--- src/rtl/pkt_buf_pkg.sv ---
// Shared types and widths for the packet cell client and its neighbours.
package pkt_buf_pkg;

  // Width of the free-running drop and allocation statistics counters.
  localparam int CNT_WIDTH = 32;

  // Allocation FSM: wait for a packet, request a cell, present the descriptor.
  typedef enum logic [1:0] {
    ST_IDLE = 2'd0,
    ST_REQ  = 2'd1,
    ST_OUT  = 2'd2
  } alloc_state_t;

  // Width needed to count from 0 up to and including cell_num.
  function automatic int occ_width(input int cell_num);
    return $clog2(cell_num) + 1;
  endfunction

endpackage

--- src/rtl/axis_fifo.sv ---
// Small synchronous valid/ready FIFO; data is held stable at the head until popped.
module axis_fifo #(
  parameter int DEPTH      = 4,
  parameter int DATA_WIDTH = 8
) (
  input  logic                  clk,
  input  logic                  rst,
  input  logic                  s_valid,
  output logic                  s_ready,
  input  logic [DATA_WIDTH-1:0] s_data,
  output logic                  m_valid,
  input  logic                  m_ready,
  output logic [DATA_WIDTH-1:0] m_data
);

  localparam int PTR_W = (DEPTH > 1) ? $clog2(DEPTH) : 1;
  localparam int CNT_W = $clog2(DEPTH + 1);

  logic [DATA_WIDTH-1:0] mem [DEPTH];
  logic [PTR_W-1:0]      wr_ptr;
  logic [PTR_W-1:0]      rd_ptr;
  logic [CNT_W-1:0]      count;
  logic                  push;
  logic                  pop;

  assign s_ready = (count != CNT_W'(DEPTH));
  assign m_valid = (count != '0);
  assign m_data  = mem[rd_ptr];
  assign push    = s_valid && s_ready;
  assign pop     = m_valid && m_ready;

  // Storage array needs no reset; occupancy tracking decides what is valid.
  always_ff @(posedge clk) begin
    if (push) begin
      mem[wr_ptr] <= s_data;
    end
  end

  // Pointers wrap explicitly so non-power-of-two depths also work.
  always_ff @(posedge clk) begin
    if (rst) begin
      wr_ptr <= '0;
      rd_ptr <= '0;
      count  <= '0;
    end else begin
      if (push) begin
        wr_ptr <= (wr_ptr == PTR_W'(DEPTH - 1)) ? '0 : wr_ptr + 1'b1;
      end
      if (pop) begin
        rd_ptr <= (rd_ptr == PTR_W'(DEPTH - 1)) ? '0 : rd_ptr + 1'b1;
      end
      case ({push, pop})
        2'b10:   count <= count + 1'b1;
        2'b01:   count <= count - 1'b1;
        default: count <= count;
      endcase
    end
  end

endmodule

--- src/rtl/pkt_cell_client.sv ---
// Per-packet cell allocation client with a buffered release path to the allocator.
module pkt_cell_client
  import pkt_buf_pkg::*;
#(
  parameter int LEN_WIDTH     = 16,
  parameter int CELL_NUM      = 64,
  parameter int CELL_ID_WIDTH = $clog2(CELL_NUM),
  parameter int CELL_BYTES    = 1536,
  parameter int ALLOC_TIMEOUT = 8
) (
  input  logic                         clk,
  input  logic                         rst,
  input  logic                         s_pkt_valid,
  output logic                         s_pkt_ready,
  input  logic [LEN_WIDTH-1:0]         s_pkt_len,
  input  logic                         s_pkt_prio,
  output logic                         alloc_mem_req,
  output logic [LEN_WIDTH-1:0]         alloc_mem_size,
  input  logic [CELL_ID_WIDTH-1:0]     alloc_cell_id,
  input  logic                         alloc_mem_success,
  input  logic                         alloc_mem_intense,
  output logic                         m_desc_valid,
  input  logic                         m_desc_ready,
  output logic [CELL_ID_WIDTH-1:0]     m_desc_cell_id,
  output logic [LEN_WIDTH-1:0]         m_desc_len,
  input  logic                         s_rel_valid,
  output logic                         s_rel_ready,
  input  logic [CELL_ID_WIDTH-1:0]     s_rel_cell_id,
  input  logic [LEN_WIDTH-1:0]         s_rel_len,
  output logic                         free_mem_req,
  input  logic                         free_mem_ready,
  output logic [CELL_ID_WIDTH-1:0]     free_cell_id,
  output logic [LEN_WIDTH-1:0]         free_mem_size,
  output logic [CNT_WIDTH-1:0]         drop_cnt,
  output logic [CNT_WIDTH-1:0]         alloc_cnt,
  output logic [occ_width(CELL_NUM)-1:0] outstanding_cells
);

  localparam int OCC_W   = occ_width(CELL_NUM);
  localparam int RETRY_W = $clog2(ALLOC_TIMEOUT + 1);
  localparam int REL_W   = LEN_WIDTH + CELL_ID_WIDTH;
  localparam logic [LEN_WIDTH:0] MAX_LEN    = (LEN_WIDTH + 1)'(CELL_BYTES);
  localparam logic [RETRY_W-1:0] RETRY_LAST = RETRY_W'(ALLOC_TIMEOUT - 1);

  alloc_state_t           state_q, state_d;
  logic [RETRY_W-1:0]     retry_q, retry_d;
  logic [LEN_WIDTH-1:0]   len_q;
  logic                   prio_q;
  logic [CELL_ID_WIDTH-1:0] cell_id_q;
  logic [CNT_WIDTH-1:0]   drop_q;
  logic [CNT_WIDTH-1:0]   alloc_q;
  logic [OCC_W-1:0]       occ_q;
  logic                   req_c;
  logic                   drop_evt;
  logic                   alloc_evt;
  logic                   pkt_accept;
  logic                   len_bad;
  logic                   free_hs;
  logic                   fifo_s_ready;
  logic                   fifo_m_valid;
  logic [REL_W-1:0]       fifo_m_data;

  // Every handshake/strobe output is forced low while reset is held.
  assign s_pkt_ready    = !rst && (state_q == ST_IDLE);
  assign alloc_mem_req  = !rst && req_c;
  assign alloc_mem_size = alloc_mem_req ? len_q : '0;
  assign m_desc_valid   = !rst && (state_q == ST_OUT);
  assign m_desc_cell_id = rst ? '0 : cell_id_q;
  assign m_desc_len     = rst ? '0 : len_q;
  assign drop_cnt       = rst ? '0 : drop_q;
  assign alloc_cnt      = rst ? '0 : alloc_q;
  assign outstanding_cells = rst ? '0 : occ_q;

  assign pkt_accept = s_pkt_valid && s_pkt_ready;
  assign len_bad    = (len_q == '0) || ({1'b0, len_q} > MAX_LEN);
  assign free_hs    = free_mem_req && free_mem_ready;

  // Allocation FSM state and retry counter; reset discards any in-flight packet.
  always_ff @(posedge clk) begin
    if (rst) begin
      state_q <= ST_IDLE;
      retry_q <= '0;
    end else begin
      state_q <= state_d;
      retry_q <= retry_d;
    end
  end

  // Next-state logic; drop screening only happens on the first request cycle.
  always_comb begin
    state_d   = state_q;
    retry_d   = retry_q;
    req_c     = 1'b0;
    drop_evt  = 1'b0;
    alloc_evt = 1'b0;
    case (state_q)
      ST_IDLE: begin
        retry_d = '0;
        if (pkt_accept) begin
          state_d = ST_REQ;
        end
      end
      ST_REQ: begin
        if ((retry_q == '0) && (len_bad || (alloc_mem_intense && !prio_q))) begin
          drop_evt = 1'b1;
          state_d  = ST_IDLE;
        end else begin
          req_c = 1'b1;
          if (alloc_mem_success) begin
            alloc_evt = 1'b1;
            retry_d   = '0;
            state_d   = ST_OUT;
          end else if (retry_q == RETRY_LAST) begin
            drop_evt = 1'b1;
            retry_d  = '0;
            state_d  = ST_IDLE;
          end else begin
            retry_d = retry_q + 1'b1;
          end
        end
      end
      ST_OUT: begin
        if (m_desc_ready) begin
          state_d = ST_IDLE;
        end
      end
      default: begin
        state_d = ST_IDLE;
      end
    endcase
  end

  // Packet descriptor capture and wrapping drop/alloc statistics.
  always_ff @(posedge clk) begin
    if (rst) begin
      len_q     <= '0;
      prio_q    <= 1'b0;
      cell_id_q <= '0;
      drop_q    <= '0;
      alloc_q   <= '0;
    end else begin
      if (pkt_accept) begin
        len_q  <= s_pkt_len;
        prio_q <= s_pkt_prio;
      end
      if (alloc_evt) begin
        cell_id_q <= alloc_cell_id;
        alloc_q   <= alloc_q + 1'b1;
      end
      if (drop_evt) begin
        drop_q <= drop_q + 1'b1;
      end
    end
  end

  // Cells held by this client; a simultaneous alloc and free cancel out.
  always_ff @(posedge clk) begin
    if (rst) begin
      occ_q <= '0;
    end else if (alloc_evt && !free_hs) begin
      if (occ_q != OCC_W'(CELL_NUM)) begin
        occ_q <= occ_q + 1'b1;
      end
    end else if (free_hs && !alloc_evt) begin
      if (occ_q != '0) begin
        occ_q <= occ_q - 1'b1;
      end
    end
  end

  assign s_rel_ready   = !rst && fifo_s_ready;
  assign free_mem_req  = !rst && fifo_m_valid;
  assign free_cell_id  = rst ? '0 : fifo_m_data[CELL_ID_WIDTH-1:0];
  assign free_mem_size = rst ? '0 : fifo_m_data[REL_W-1:CELL_ID_WIDTH];

  axis_fifo #(
    .DEPTH      (4),
    .DATA_WIDTH (REL_W)
  ) u_rel_fifo (
    .clk     (clk),
    .rst     (rst),
    .s_valid (s_rel_valid && !rst),
    .s_ready (fifo_s_ready),
    .s_data  ({s_rel_len, s_rel_cell_id}),
    .m_valid (fifo_m_valid),
    .m_ready (free_mem_ready && !rst),
    .m_data  (fifo_m_data)
  );

endmodule

--- config.mk ---
export PLATFORM = asap7
export DESIGN_NAME = pkt_cell_client
export DESIGN_NICKNAME = d
export VERILOG_FILES = /design/src/rtl/pkt_buf_pkg.sv /design/src/rtl/axis_fifo.sv /design/src/rtl/pkt_cell_client.sv
export SDC_FILE = /design/constraint.sdc
export NUM_CORES = 1
export LEC_CHECK = 0
export BUFFER_PORTS_ARGS = -buffer_cell BUFx2_ASAP7_75t_R
export CAP_MARGIN = 10
export CORE_AREA = 1.2 1.2 19 22.7
export CORNER = BC
export DETAILED_ROUTE_END_ITERATION = 8
export DIE_AREA = 0 0 20.2 23.9
export PLACE_DENSITY_LB_ADDON = 0.25
export SETUP_SLACK_MARGIN = 15.0
export SKIP_CTS_REPAIR_TIMING = 1
export SLEW_MARGIN = 5
export SYNTH_ARGS = -nofsm -noshare
export SYNTH_HDL_FRONTEND = slang
export SYNTH_SLANG_ARGS = --single-unit
--- constraint.sdc ---
# times in ps, capacitances in fF
create_clock -name clk -period 520 [get_ports clk]
set_input_delay 52 -clock clk [delete_from_list [all_inputs] [get_ports clk]]
set_output_delay 52 -clock clk [all_outputs]
set_load 0.5 [all_outputs]
==> flow_summary.toml, run 1 <==
[place]
post_dp_cell_area_um2 = 158
gp_congestion = 0.543
numPortBuffers = 188
post-place-cells = 1435
post-dp-hpwl_um = 2080

[final_layout]
diodes = 0
finalNonFillerCells = 1467
syn2layout_area_growth_pct = 15.0
drive_above_1_share_pct = 31.8
design_area_um2 = 167
final_nets = 1350

[cts]
insertion_delay_ps = 61
cts_tree = "done"
clockBufferDepth = 2
htree_levels = 4
clock_sinks = 197
cts_inserted_buffers = 17
cts_root_buffer = "BUFx8"
clk_pin_slew_ps = 12

[pwr]
power_density_nw_per_um2 = 10400
peakVddDrop_uv = 3640
leakage_nw = 102

[critical_path]
arrival_ps = 334
slowest_stage = "OR4x1"
startpoint_type = "flip-flop"
crit_fanout = 17
cp_cell_sequence = "AND4x1 -> AND4x1 -> AO211x2 -> AND2x2 -> OR4x1 -> NOR2x1 -> BUFx2"
max_stage_delay_ps = 64
criticalPathCategory = "reg -> out"
path_buf_inv = 1
startpoint = "len_q[4]"
crit_top_cell = "AND4x1"
reg2regPathDepth = 7
rr_startpoint = "len_q[4]"
crit_end = "alloc_mem_size[6]"
crit_cells = 7
cp.required_ps = 468
ff2ff_setup_slack_ps = 195
cp_top_family = "simple AND/OR/NAND/NOR gates"
end_kind = "output port"
r2r-end = "drop_q[30]"

[sta]
fin_skew_ps = 5.33
min_period_ps = 386
relSlewSlack_pct = 6.29
fin_hold_ws_ps = 3.64
worst_slew_pin_slew_ps = 300
setup_viol = 0
tns_ps = 0
rsz0062_at_grt = "no"
hold_viol = 0
max_freq_mhz = 2590
slew_viol_final = 0
fin_crit_sh_pct = 74.2

[floorplanning]
num_rows = 79
initial_utilization_pct = 38.4
core_um2 = 378
boundaryPins = 189
die_w_um = 20.2
die-area_um2 = 483
die_y_um = 23.9

[global_routing]
grt_pass1_vias = 9228
grt_overflow_total = 0
grt_max_degree = 115
grt_pass1_wl_um = 4740
grt.total_usage_pct = 7.60

[route]
drt-m2-wl_um = 1240
ant_nets = 0
drc = 0
wl_per_cell_um = 2.07
wl_m3_um = 1370
vias = 10000
viasPerCell = 6.83
wirelength_um = 3030
drt-initial-drc-count = 207
dr.pass1.iters = 4
routed-wl-m4_um = 324

[synth]
syn-num-nets = 1217
ys_seq_area_share_pct = 39.6
synth_area_um2 = 145
yosysWarningCount = 1
synth.distinct_cells = 34
synthCells = 1163
ys_ff_latch = 197
syn_avg_cell_area_um2 = 0.125

[min_path]
hold_path_class = "in -> reg"

[flow_run]
maxCapViolCount = 0

[run_status]
status = "complete, no violations"
## placed cells by master, fill, tap and decap left out, types with 3 or more instances in the layout
master          n
XOR2x2         22
AND2x2         39
BUFx3           6
OR2x2          18
XNOR2x2        13
OAI21x1        23
NOR2x1        217
CKINVDCx5p33    5
DFFHQNx1      196
OR5x1          12
AND3x1         45
BUFx2         187
OA21x2         32
AOI21x1        10
AND5x1          6
OA211x2        56
BUFx12          4
AO32x1          3
BUFx16f        16
OR3x1          60
NAND2x1        74
AO21x1        116
OR4x1          25
AND4x1         10
INVx1          87
AOI211x1        4
## Yosys cell counts (all sizes together)
| cell | instances | area share, % |
|---|---|---|
| OR2 | 18 | 1.1 |
| BUF | 81 | 4.2 |
| AOI21 | 10 | 0.80 |
| DFFHQN | 197 | 40 |
| OA21 | 32 | 2.3 |
| FA | 1 | 0.14 |
| AND5 | 6 | 0.48 |
| OR3 | 63 | 3.9 |
| OAI21 | 23 | 1.8 |
| AND3 | 45 | 2.7 |
| AOI211 | 4 | 0.48 |
| XOR2 | 22 | 2.4 |
| AO32 | 3 | 0.24 |
| NAND2 | 74 | 4.5 |
| AO22 | 1 | 0.090 |
| AO31 | 1 | 0.16 |
| NOR3 | 1 | 0.11 |
| OR4 | 26 | 1.8 |
| OR5 | 12 | 0.96 |
| OA211 | 56 | 4.5 |
| XNOR2 | 13 | 1.4 |
| AOI22 | 1 | 0.10 |
| AO21 | 116 | 7.0 |
| INV | 88 | 2.7 |
| AND2 | 39 | 2.4 |
| NAND3 | 1 | 0.11 |
| AO211 | 2 | 0.32 |
| NOR2 | 217 | 13 |
| AND4 | 10 | 0.70 |
## flip-flops by register name (all words and copies together) (netlist names), named ones only
name / cells
drop_q: 32
len_q: 16
alloc_q: 32
state_q: 2
cell_id_q: 6
prio_q: 1
retry_q: 4
occ_q: 7
u_rel_fifo.count: 3
u_rel_fifo.rd_ptr: 2
u_rel_fifo.mem: 88
u_rel_fifo.wr_ptr: 2
## final cells by class
class | instances | area [um^2]
Fill cell | 1903 | 211
Inverter | 88 | 3.86
Sequential cell | 197 | 57.5
Clock inverter | 8 | 1.85
Tap cell | 158 | 4.61
Clock buffer | 24 | 6.91
Timing Repair Buffer | 195 | 14.4
Multi-Input combinational cell | 797 | 77.7
## metal layers
metal	vias up	part of all wire, %	track usage, %
M5	0	3.0	2.21
M1	4151	-	-
M2	5340	41	16.9
M6	0	0	0
M3	447	45	14.4
M7	-	0	0
M4	77	11	3.86
## report_power, final
part,switching (W),internal (W)
clock network,0.000250,0.000391
registers,0.0000739,0.000712
logic,0.000127,0.000180
## through the flow
stage / power [W] / utilization, % / setup WS (ps)
after global routing: 0.00179 / 44.2 / 121
final: 0.00174 / 44.2 / 134
after CTS: 0.00175 / 44.2 / 133
after floorplan: 0.00106 / - / 209
after detailed placement: 0.00111 / 41.9 / 178
after global placement: 0.00111 / 41.9 / 181
## logic make-up (layout without fill, tap and decap cells)
logic type      after synthesis  count (layout)  synth area share (%)
compound gates              249             249                  17.8
flops                       197             197                  39.6
xor+xnor                     35              35                  3.87
simple gates                512             512                  31.8
buf+inv                     169             315                  6.83
fa+ha+maj                     1               1                 0.141
## worst min path at each step
stage	start	end	slack, ps	depth (start not counted)
6_report	s_pkt_len[4]	len_q[4]	4	2
5_1_grt	s_pkt_len[2]	len_q[2]	1	2
4_1_cts	s_pkt_len[4]	len_q[4]	-0.2	2
3_5_place_dp	alloc_q[13]	alloc_q[13]	43	1
3_3_place_gp	alloc_q[13]	alloc_q[13]	43	1
2_1_floorplan	alloc_q[13]	alloc_q[13]	40	1
No activity file was read; power rests on OpenSTA's default activity.
==> run 2, diff against run 1 <==
Clock period 520 ps to 350 ps, I/O delays scaled along.
==> run 2 against run 1 <==
  * Routed wire length rose by 1.8%
  * Via count rose by 3.9%
  * Utilization rose by 1.8 points
  * Sequential power rose by 48%
  * Register-to-register slack got worse by 160 ps
  * Critical path depth rose by 1
  * Largest power group unchanged
  * Count of clock-buffer cells in the layout fell by 2
==> flow_summary.toml, run 2 (synthesis gave the netlist of run 1 again) <==
[route]
drc = 0
vias = 10400
drt-m2-wl_um = 1250
viasPerCell = 6.66
wl_m3_um = 1430
ant_nets = 0
drt-initial-drc-count = 227
wl_per_cell_um = 1.98
top_layer_used = "M5"
routed-wl-m4_um = 309
wirelength_um = 3090
dr.pass1.iters = 4

[cts]
insertion_delay_ps = 62
clockBufferDepth = 2
cts_tree = "done"
htree_levels = 4
cts_inserted_buffers = 17
cts_root_buffer = "BUFx8"
clk_pin_slew_ps = 13
clock_sinks = 197

[sta]
max_freq_mhz = 3090
min_period_ps = 324
hold_viol = 0
setup_viol = 0
tns_ps = 0
rsz0062_at_grt = "no"
fin_crit_sh_pct = 92.6
fin_skew_ps = 6.22
slew_viol_final = 0
worst_slew_pin_slew_ps = 161
relSlewSlack_pct = 49.8

[final_layout]
drive_above_1_share_pct = 36.6
nFillCells = 1863
finalNonFillerCells = 1562
largest-register = "u_rel_fifo.mem"
diodes = 0
largest_reg_flops = 88
multi_input_area_um2 = 77.8
final_common_cell = "BUFx2"
seq_area_um2 = 57.5
syn2layout_area_growth_pct = 19.8
final_nets = 1446
reg_top3 = "u_rel_fifo.mem (88), alloc_q (32), drop_q (32)"
mostFrequentLayoutCells = "261 x BUFx2, 217 x NOR2x1, 195 x DFFHQNx1, 116 x AO21x1, 87 x INVx1"

[pwr]
intPower_w = 0.00189
comb_power_share_pct = 18.9
p_seq_share_pct = 45.2
p_sw_w = 0.000682
leakage_nw = 108
power_density_nw_per_um2 = 14800
peakVddDrop_uv = 5320
power.share.clock_pct = 35.9
p_sw_share_pct = 26.5

[critical_path]
cp.required_ps = 315
arrival_ps = 289
reg2regPathDepth = 11
criticalPathCategory = "reg -> out"
startpoint_type = "flip-flop"
end_kind = "output port"
crit_fanout = 17
ff2ff_setup_slack_ps = 37

[global_routing]
grt_max_degree = 102
grt_overflow_total = 0
grt.total_usage_pct = 7.66
grt_pass1_vias = 9370
grt_pass1_wl_um = 4780

[place]
post-place-cells = 1446
numPortBuffers = 188
post-dp-hpwl_um = 2070
gp_congestion = 0.555

[floorplanning]
core_um2 = 378
die_y_um = 23.9
die_w_um = 20.2
boundaryPins = 189
die-area_um2 = 483
num_rows = 79
initial_utilization_pct = 38.4

[min_path]
hold_depth = 3
hold_path_class = "in -> reg"

[flow_run]
maxCapViolCount = 0

[run_status]
status = "complete, no violations"
## run 2: changes by cell type in the layout (fill, tap and decap cells not counted), sizes merged
cell     before  now
CKINVDC       5    4
BUF         219  313
INV          91   93
## run 2: worst max-delay path, cell delays in order, from the launching register on
cell and delay, ps:
DFFHQNx1 46, AND4x2 35, AND4x1 29, AO211x2 23
AND2x2 20, OR4x1 14, BUFx5 26, NOR2x1 11
BUFx2 16
## run 2: cell type report
cell class,instances,share of cell area [%]
Clock buffer,22,3.68
Clock inverter,9,1.04
Inverter,88,2.22
Multi-Input combinational cell,797,44.7
Sequential cell,197,33.1
Tap cell,158,2.65
Timing Repair Buffer,291,12.6
## run 2: path summary, 6_finish.rpt
check / startpoint / endpoint
min reg2reg: alloc_q[13] / alloc_q[13]
min: s_rel_len[14] / u_rel_fifo.mem[0][20]
max: len_q[7] / alloc_mem_size[0]
max reg2reg: state_q[1] / occ_q[6]
## run 2: per-layer routing
metal,global-route usage [%],vias to the layer above
M6,0,0
M7,0,-
M3,14.5,462
M5,2.25,0
M4,3.95,91
M2,16.9,5510
M1,-,4342
## run 2: stage by stage
| step | worst slack [ps] | hold WS, ps | area [um^2] | util, % | power [W] |
|---|---|---|---|---|---|
| global route | 14.0 | 0.243 | 174 | 46.0 | 0.00265 |
| CTS | 11.9 | -18.4 | 167 | 44.3 | 0.00257 |
| global placement | 40.5 | 42.9 | 159 | 42.1 | 0.00165 |
| finish | 25.9 | 2.24 | 174 | 46.0 | 0.00257 |
| floorplan | 55.6 | 38.6 | 145 | - | 0.00158 |
| detailed placement | 37.8 | 43.1 | 159 | 42.1 | 0.00165 |
## run 2: power groups by stage
stage | sequential (W) | combinational, W | clock (W)
3_3_place_gp | 0.00119 | 0.000458 | 0
5_1_grt | 0.00117 | 0.000514 | 0.000963
4_1_cts | 0.00117 | 0.000462 | 0.000940
2_1_floorplan | 0.00118 | 0.000402 | 0
6_report | 0.00116 | 0.000487 | 0.000924
3_5_place_dp | 0.00119 | 0.000460 | 0
==> run 3, diff against run 2 <==
Settings changed: CORE_AREA 1.2 1.2 19 22.7 to 1.2 1.2 16.6 19.8, DIE_AREA 0 0 20.2 23.9 to 0 0 17.8 21.
==> run 3 against run 2 <==
  * Hold slack better by 1.2 ps
  * Utilization is 15 points higher
  * Clock skew rose by 1.2 ps
  * First-iteration DRC count fell by 2.2%
  * Maximum frequency shrank 1.0%
  * Register-to-register slack worse by 2 ps
  * Sequential power barely moved
  * Sequential share of layout area up 0.37 points
==> flow_summary.toml, run 3 (synthesis gave the netlist of run 1 again) <==
[global_routing]
grt.total_usage_pct = 8.99
grt_pass1_wl_um = 4470
grt_pass1_vias = 9402
grt_max_degree = 102
grt_overflow_total = 0

[final_layout]
drive_above_1_share_pct = 37.2
syn2layout_area_growth_pct = 18.5
mostFrequentLayoutCells = "281 x BUFx2, 217 x NOR2x1, 196 x DFFHQNx1, 116 x AO21x1, 87 x INVx1"
largest_reg_flops = 88
diodes = 0
largest-register = "u_rel_fifo.mem"
final_nets = 1459
final_common_cell = "BUFx2"
reg_top3 = "u_rel_fifo.mem (88), alloc_q (32), drop_q (32)"

[place]
post-dp-hpwl_um = 1920
numPortBuffers = 188
gp_congestion = 0.549

[route]
drt-initial-drc-count = 222
ant_nets = 0
vias = 10400
wl_per_cell_um = 1.87
dr.pass1.iters = 4
wirelength_um = 2900
drc = 0
viasPerCell = 6.72

[floorplanning]
die_w_um = 17.8
boundaryPins = 189
die_y_um = 21
initial_utilization_pct = 51.5
core_um2 = 282
num_rows = 68
die-area_um2 = 374

[sta]
hold_viol = 0
relSlewSlack_pct = 36.0
tns_ps = 0
min_period_ps = 327
max_freq_mhz = 3050
worst_slew_pin_slew_ps = 205
fin_hold_ws_ps = 3.46
slew_viol_final = 0
setup_viol = 0
rsz0062_at_grt = "no"
fin_crit_sh_pct = 93.6
fin_skew_ps = 7.39

[critical_path]
criticalPathCategory = "reg -> out"
reg2regPathDepth = 11
r2r-end = "occ_q[6]"
crit_fanout = 17
cp.required_ps = 315
end_kind = "output port"
rr_startpoint = "state_q[1]"
startpoint = "len_q[0]"
ff2ff_setup_slack_ps = 35
arrival_ps = 292
crit_end = "alloc_mem_size[3]"
startpoint_type = "flip-flop"

[cts]
cts_tree = "done"
clk_pin_slew_ps = 16
clockBufferDepth = 2
htree_levels = 4
cts_root_buffer = "BUFx4"
insertion_delay_ps = 67
clock_sinks = 197
cts_inserted_buffers = 17

[pwr]
power_density_nw_per_um2 = 13800
leakage_nw = 107
peakVddDrop_uv = 4590

[min_path]
hold_path_class = "in -> reg"

[run_status]
status = "complete, no violations"

[flow_run]
maxCapViolCount = 0
[run 3: how the worst min path moves through the flow]
stage                          start  cells after the start           end
CTS                     s_pkt_len[5]                      2      len_q[5]
global placement         alloc_q[13]                      1   alloc_q[13]
floorplan               s_pkt_len[0]                      1      len_q[0]
global route        alloc_cell_id[2]                      3  cell_id_q[2]
detailed placement       alloc_q[13]                      1   alloc_q[13]
finish              alloc_cell_id[2]                      3  cell_id_q[2]
[run 3: per-stage QoR]
| step | util (%) | instance area, um^2 | setup slack (ps) | cells | total power [W] |
|---|---|---|---|---|---|
| 2_1_floorplan | - | 145 | 55.6 | 1163 | 0.00158 |
| 6_report | 61.1 | 172 | 22.5 | 1554 | 0.00238 |
| 3_5_place_dp | 56.3 | 158 | 39.6 | 1422 | 0.00165 |
| 5_1_grt | 61.1 | 172 | 15.3 | 1554 | 0.00244 |
| 4_1_cts | 58.4 | 164 | 13.2 | 1454 | 0.00236 |
| 3_3_place_gp | 56.3 | 158 | 43.2 | 1422 | 0.00164 |
[run 3: layout make-up]
class	instances	area, um^2
Tap cell	136	3.97
Fill cell	1535	110
Clock inverter	9	1.40
Timing Repair Buffer	304	22.8
Inverter	88	3.86
Multi-Input combinational cell	797	77.8
Clock buffer	23	4.62
Sequential cell	197	57.5
[run 3: critical path: stages, from the launching register on]
cell and delay (ps):
DFFHQNx1 48, AND4x2 34, AND4x1 29, AO211x2 23, AND2x2 20, OR4x1 16
BUFx6f 18, NOR2x1 12, BUFx2 15
[run 3: power breakdown]
part | switching [W] | leakage [nW] | internal [W]
combinational | 0.000199 | 70.5 | 0.000290
sequential | 0.000105 | 30.8 | 0.00106
clock | 0.000343 | 5.17 | 0.000388
[run 3: metal layers]
layer | GRT usage (%) | wire (um) | up-vias
M3 | 19.0 | 1470 | 474
M4 | 3.90 | 252 | 100
M6 | 0 | 0 | 0
M1 | - | - | 4369
M5 | 1.97 | 83 | 0
M2 | 18.7 | 1090 | 5505
M7 | 0 | 0 | -
